--- src/rtl/ifetch_ir.sv ---
// Instruction fetch sequencer and instruction register: fetches the word at the
// current PC over req/gnt/rvalid, holds it for decode, then steps or jumps the PC.
module ifetch_ir #(
    parameter int         DWIDTH  = 16,
    parameter int         IWIDTH  = 16,
    parameter logic [3:0] OPC_JMP = 4'hA,
    parameter logic [3:0] OPC_HLT = 4'hF
) (
    input  logic              i_clk,
    input  logic              i_rst,
    input  logic              i_run,
    input  logic [DWIDTH-1:0] i_pc_in,
    output logic              o_pc_en,
    output logic [1:0]        o_pc_ctrl,
    output logic [7:0]        o_offset_addr,
    output logic              o_imem_req,
    output logic [DWIDTH-1:0] o_imem_addr,
    input  logic              i_imem_gnt,
    input  logic              i_imem_rvalid,
    input  logic [IWIDTH-1:0] i_imem_rdata,
    output logic              o_ir_valid,
    output logic [IWIDTH-1:0] o_ir_out,
    output logic [DWIDTH-1:0] o_ir_pc,
    input  logic              i_ir_ready,
    output logic              o_halted,
    output logic [2:0]        o_dbg_state
);

    // Handshakes: a memory request transfers in the cycle where imem_req and
    // imem_gnt are both high; the IR transfers where ir_valid and ir_ready are both high.
    typedef enum logic [2:0] {
        S_IDLE   = 3'd0,
        S_REQ    = 3'd1,
        S_WAIT   = 3'd2,
        S_HOLD   = 3'd3,
        S_UPDATE = 3'd4,
        S_HALT   = 3'd5
    } state_t;

    state_t              r_state;
    logic                r_pc_en;
    logic [1:0]          r_pc_ctrl;
    logic [7:0]          r_offset_addr;
    logic                r_imem_req;
    logic [DWIDTH-1:0]   r_imem_addr;
    logic                r_ir_valid;
    logic [IWIDTH-1:0]   r_ir_out;
    logic [DWIDTH-1:0]   r_ir_pc;
    logic                r_halted;

    logic [3:0]          w_opcode;
    logic                w_is_jmp;
    logic                w_is_hlt;
    logic [DWIDTH-1:0]   w_jmp_pc;
    logic [DWIDTH-1:0]   w_next_pc;

    assign w_opcode = r_ir_out[IWIDTH-1 -: 4];
    assign w_is_jmp = (w_opcode == OPC_JMP);
    assign w_is_hlt = (w_opcode == OPC_HLT);

    always_comb begin
        w_jmp_pc      = '0;
        w_jmp_pc[7:0] = r_ir_out[7:0];
    end

    // imem_addr is registered so pc_in never reaches an output combinationally;
    // leaving UPDATE it is loaded with the PC the stage holds in the following REQ cycle.
    assign w_next_pc = w_is_jmp ? w_jmp_pc : r_ir_pc + DWIDTH'(1);

    always_ff @(posedge i_clk or posedge i_rst) begin
        if (i_rst) begin
            r_state       <= S_IDLE;
            r_pc_en       <= 1'b0;
            r_pc_ctrl     <= 2'b00;
            r_offset_addr <= 8'h00;
            r_imem_req    <= 1'b0;
            r_imem_addr   <= '0;
            r_ir_valid    <= 1'b0;
            r_ir_out      <= '0;
            r_ir_pc       <= '0;
            r_halted      <= 1'b0;
        end else begin
            case (r_state)
                S_IDLE: begin
                    if (i_run) begin
                        r_state     <= S_REQ;
                        r_imem_req  <= 1'b1;
                        r_imem_addr <= i_pc_in;
                    end
                end
                S_REQ: begin
                    if (i_imem_gnt) begin
                        r_state    <= S_WAIT;
                        r_imem_req <= 1'b0;
                        r_ir_pc    <= r_imem_addr;
                    end
                end
                S_WAIT: begin
                    if (i_imem_rvalid) begin
                        r_state    <= S_HOLD;
                        r_ir_out   <= i_imem_rdata;
                        r_ir_valid <= 1'b1;
                    end
                end
                S_HOLD: begin
                    if (i_ir_ready) begin
                        r_ir_valid <= 1'b0;
                        if (w_is_hlt) begin
                            r_state  <= S_HALT;
                            r_halted <= 1'b1;
                        end else begin
                            r_state   <= S_UPDATE;
                            r_pc_en   <= 1'b1;
                            r_pc_ctrl <= w_is_jmp ? 2'b10 : 2'b01;
                            if (w_is_jmp) begin
                                r_offset_addr <= r_ir_out[7:0];
                            end
                        end
                    end
                end
                S_UPDATE: begin
                    r_pc_en   <= 1'b0;
                    r_pc_ctrl <= 2'b00;
                    if (i_run) begin
                        r_state     <= S_REQ;
                        r_imem_req  <= 1'b1;
                        r_imem_addr <= w_next_pc;
                    end else begin
                        r_state <= S_IDLE;
                    end
                end
                S_HALT: begin
                    r_state <= S_HALT;
                end
                default: begin
                    r_state <= S_IDLE;
                end
            endcase
        end
    end

    assign o_pc_en       = r_pc_en;
    assign o_pc_ctrl     = r_pc_ctrl;
    assign o_offset_addr = r_offset_addr;
    assign o_imem_req    = r_imem_req;
    assign o_imem_addr   = r_imem_addr;
    assign o_ir_valid    = r_ir_valid;
    assign o_ir_out      = r_ir_out;
    assign o_ir_pc       = r_ir_pc;
    assign o_halted      = r_halted;
    assign o_dbg_state   = r_state;

endmodule

--- config.mk ---
export PLATFORM = ihp-sg13g2
export DESIGN_NAME = ifetch_ir
export DESIGN_NICKNAME = d
export VERILOG_FILES = /design/src/rtl/ifetch_ir.sv
export SDC_FILE = /design/constraint.sdc
export NUM_CORES = 1
export LEC_CHECK = 0
export ABC_AREA = 1
export BUFFER_PORTS_ARGS = -buffer_cell sg13g2_buf_2
export CAP_MARGIN = 20
export CORE_ASPECT_RATIO = 1.1
export CORE_MARGIN = 20
export CORE_UTILIZATION = 35
export DETAILED_ROUTE_END_ITERATION = 8
export PLACE_DENSITY = 0.67
export SYNTH_ARGS = -nofsm -noshare
export SYNTH_HDL_FRONTEND = slang
export SYNTH_SLANG_ARGS = --single-unit
--- constraint.sdc ---
create_clock -name i_clk -period 1.8 [get_ports i_clk]
set_input_delay 0.27 -clock i_clk [delete_from_list [all_inputs] [get_ports i_clk]]
set_output_delay 0.27 -clock i_clk [all_outputs]
set_load 0.05 [all_outputs]
## Word level (Yosys, flattened, before mapping)

Cells that the tools add are included.

- Register bits: 65
- Bits of input ports: 38
- Word-level logic and storage cells: 65

- Add/subtract/negate cells: 1
- Equality and inequality tests: 14
- Mux-type cells: 24
- Bitwise operators: 1
- Reductions and logical operators: 15

Operators with widths:

| cell | number |
|---|---|
| 16-bit two-way mux | 3 |
| 16-bit one-hot mux with 2 select lines | 1 |
| 3-bit one-hot mux with 6 select lines | 1 |
| 16-bit by 1-bit adder with 16-bit output, second input constant | 1 |
| 3-bit AND reduction | 5 |
| 3-bit two-way mux | 4 |
| 2-bit != test, second input constant | 6 |
| 4-bit == test, second input constant | 2 |
| 1-bit two-way mux | 8 |
| 4-bit AND reduction | 2 |
| 2-bit nonzero test | 4 |
| 3-bit by 2-bit == test with 1-bit output, second input constant | 2 |
| 3-bit == test, second input constant | 2 |
| 2-bit two-way mux | 3 |
| 1-bit one-hot mux with 2 select lines | 3 |
| 2-bit one-hot mux with 2 select lines | 1 |
| 2-bit AND reduction | 2 |
| 3-bit by 1-bit == test with 1-bit output, second input constant | 1 |
| 3-bit logical NOT | 1 |
| 2-bit by 1-bit != test with 1-bit output, second input constant | 1 |
| 2-bit OR reduction | 1 |
| 1-bit inverter | 1 |

## Longest topological paths before layout

- Word-level depth: 5
- Depth in mapped cells: 10
- Mapped depth without buffers: 10

## Worst setup path before layout

OpenSTA, ideal clock, no wires.

- Kind: reg2reg
- Start: register r_ir_pc[2], in the netlist o_ir_pc[2]
- End: register r_imem_addr[14], in the netlist o_imem_addr[14]
- Data arrival time: 1444 ps
- Required time: 1672 ps
- Slack: 228 ps
- Stages on the path, launching flop included: 11
- Buffers on the path: 0
- Period minus slack after synthesis: 1572 ps
- Path through: dfrbpq_1 inv_1 nor3_2 nand4_1 nor3_2 nand4_1 nor2_1 nand2_1 nand2b_1 nand3_1 a22oi_1

- Longest elaborated chain between the ends: 4

RTL lines:

| what | RTL line | source |
|---|---|---|
| from (decl) | 48 | `logic [DWIDTH-1:0] r_ir_pc;` |
| from (signal assigned) | 95 | `r_ir_pc <= r_imem_addr;` |
| 16-bit by 1-bit adder with 16-bit output | 68 | `assign w_next_pc = w_is_jmp ? w_jmp_pc : r_ir_pc + DWIDTH'(1);` |
| 16-bit two-way mux | 68 |  |
| 16-bit two-way mux | 124 | `if (i_run) begin` |
| 16-bit one-hot mux with 2 select lines | 83 | `case (r_state)` |
| to (signal assigned) | 88 | `r_imem_addr <= i_pc_in;` |
| to (signal assigned) | 127 | `r_imem_addr <= w_next_pc;` |
| to (decl) | 45 | `logic [DWIDTH-1:0] r_imem_addr;` |

Every way passes these cells. The select of a mux whose other input is x is not followed.
A chain may end at the register's enable or synchronous reset.

## Final worst setup path

- Start: register r_ir_pc[1], in the netlist o_ir_pc[1]
- End: register r_imem_addr[14], in the netlist o_imem_addr[14]

Same word-level chain as after synthesis.

==> results.ini <==
[status]
status=finished with violations
violations=fanout limit

[timing]
setup_violations=0
drv_fanout=1
finalSetupTns_ns=0
max_freq_mhz=644
whs_ns=0.119
rsz0062_at_grt=no
worst_pin_slew_ns=0.309
timing.slew.headroom_pct=87.7
hold_viol=0
min_period_over_period_pct=86.3
fin_crit_ns=1.55
skew_ns=0.00521
maxSlewViolCount=0

[grt]
grt_pass1_vias=2842
antenna_found_initial=0
grt_usage_pct=6.45
grt_overflow=0
grt_max_degree=17
grt_pass1_wl_microns=19300

[logic_synthesis]
synth_ff_type=dfrbpq_1
synth-seq-cells=65
synthTopCellsByArea=dfrbpq_1 59%, a21oi_1 6.5%, mux2_1 5.4%, nand2_1 4.8%, o21ai_1 4.7%
syn_inst=314
yosysWarnings=1
ys_types=23
synth_nets=352
synth_common_cells=65 x dfrbpq_1, 45 x inv_1, 39 x a21oi_1
synth_area_leader_cell=dfrbpq_1
synth_top_area_share_pct=58.9
syn_area_per_cell_sq_um=17.2
synth_area_sq_um=5410
yosysMostFrequentCell=dfrbpq_1
yosysSeqAreaShare_pct=58.9

[route]
post_drt_wl_per_cell_microns=26.3
vias=2590
drt.antenna.violating_nets=0
drt-vias-per-instance=5.52
drc=0
routed_wirelength_microns=12300
first_pass_iters=4
drt_iter0_markers=117

[clock_tree]
clockBufferDepth=2
cts-root-buf=buf_4
cts_setup_buffers=0
cts_tree=done
cts-resized-gates=0
htree_levels=4
clk_pin_slew_worst_paths_ns=0.03
cts_hold_buf=0
clk_latency_ns=0.33
cts_inserted_buffers=17
clkSinkCount=65

[critical_path]
ff2ff_setup_slack_ns=0.25
cp_max_fo=4
max_stage_delay_ns=0.24
reg2reg_depth=10
cp.required_ns=2.00
path_cells=nand2_2 -> nor3_2 -> nand4_1 -> nor3_2 -> nand4_1 -> nor2_1 -> nand2_1 -> nand2b_1 -> nand3_1 -> a22oi_1
cp_data_arrival_time_ns=1.75
regToRegEndpoint=o_imem_addr[14]$_DFFE_PP0P_
cp-end-kind=flip-flop
path_class=flip-flop to flip-flop
worstSetupStartpointType=flip-flop
cp_slowest_cell=nand4_1
r2r-start=o_ir_pc[1]$_DFFE_PP0P_

[cells_and_area]
synthToLayoutAreaGrowth_pct=28.7
stdcell_count=469
layout.nets=494
drive_above_1_share_pct=27.5
finalCoreUtilization_pct=47.3
insertedDiodeCount=0

[min_path]
hold-path-cell-count=3
min_to=o_ir_out[7]$_DFFE_PP0P_
hold_path_startpoint=i_imem_rdata[7]
min_path_type=input pin to flip-flop

[power]
pwr-share-seq_pct=46.4
p_leak_nw=524
power.density_nw_per_um2=979
clkPwrFrac_pct=16.5
swShare_pct=36.7
p_sw_mw=2.50
irDropWorstVdd_mv=10.0
internal_power_mw=4.31
p_comb_share_pct=37.1

[placement]
gp_congestion=0.560
place_inst=437
hpwlAfterDp_microns=10000
io_buffers=102

[run]
cap_violations=0

[floorplan]
die_w_microns=159
fp-row-count=33
dieArea_sq_um=27000
core_sq_um=14700
initial_utilization_pct=36.7
die_y_microns=170
io_pins=103
taps=0

==> worst max-delay path by stage <==
| stage | slack (ns) | cells past startpoint | startpoint | to |
|---|---|---|---|---|
| finish | 0.25 | 10 | o_ir_pc[1]$_DFFE_PP0P_ | o_imem_addr[14]$_DFFE_PP0P_ |
| global route | 0.05 | 10 | o_ir_pc[1]$_DFFE_PP0P_ | o_imem_addr[14]$_DFFE_PP0P_ |
| detailed placement | 0.28 | 10 | o_ir_pc[1]$_DFFE_PP0P_ | o_imem_addr[14]$_DFFE_PP0P_ |
| global placement | 0.37 | 10 | o_ir_pc[1]$_DFFE_PP0P_ | o_imem_addr[14]$_DFFE_PP0P_ |
| CTS | 0.26 | 10 | o_ir_pc[1]$_DFFE_PP0P_ | o_imem_addr[14]$_DFFE_PP0P_ |
| floorplan | 0.18 | 1 | i_rst | o_dbg_state[0]$_DFFE_PP0P_ |
==> critical path, delay by kind of cell, from the launching register on <==
family | cells | cell delay, ns
simple gates | 9 | 1.10
flops | 1 | 0.22
compound gates | 1 | 0.09
==> logic make-up after synthesis <==
| logic type | after synthesis | synth area share [%] |
|---|---|---|
| buffers and inverters | 56 | 6.14 |
| muxes | 17 | 5.73 |
| and+or+nand+nor | 91 | 14.1 |
| xor gates and xnor gates | 1 | 0.268 |
| AOI/OAI and AO/OA | 84 | 15.0 |
| DFF | 65 | 58.9 |
==> area by class of cell <==
type                            instances  area (sq um)
Fill cell                             885          7760
Sequential cell                        65          3180
Multi-Input combinational cell        193          1890
Timing Repair Buffer                  134          1170
Clock buffer                           17           392
Inverter                               45           245
Clock inverter                         15          81.6
==> sequential cells by signal, summed over array words and instances, names as in the netlist <==
name	count
o_dbg_state	3
o_ir_valid	1
o_imem_addr	16
o_ir_out	16
o_imem_req	1
o_ir_pc	16
o_pc_ctrl	2
o_pc_en	1
o_halted	1
o_offset_addr	8
==> layout by cell type, fill, tap and decap left out, drive strengths merged, types with 6 or more instances in the layout <==
cell type / count
nor3: 8
a21oi: 39
nand3: 16
nor2: 18
buf: 151
nand2b: 6
o21ai: 28
dfrbpq: 65
nand2: 38
mux2: 17
a21o: 7
inv: 60
a22oi: 9
==> per-stage QoR <==
| step | cell area, sq um | power (mW) | worst slack, ns |
|---|---|---|---|
| CTS | 6970 | 6.90 | 0.261 |
| global placement | 6490 | 5.71 | 0.374 |
| floorplan | 5410 | 4.91 | 0.185 |
| finish | 6970 | 6.82 | 0.246 |
| global route | 6970 | 7.18 | 0.0477 |
| detailed placement | 6490 | 5.76 | 0.276 |
==> power groups by stage <==
stage          logic [mW]  clock network, mW  registers [mW]
5_1_grt              2.73               1.21            3.23
2_1_floorplan       0.746                  0            4.17
6_report             2.53               1.12            3.16
4_1_cts              2.58               1.15            3.17
3_5_place_dp         2.57                  0            3.19
3_3_place_gp         2.55                  0            3.16
==> metal layers <==
metal,vias to the layer above,share of wire [%],track usage (%),wire length (microns)
Metal1,1405,-,-,-
Metal2,1143,52,15.9,6430
Metal3,40,47,10.6,5740
Metal4,2,1.1,0,138
Metal5,-,0.081,0,10
Power figures use the tool's default switching activity.
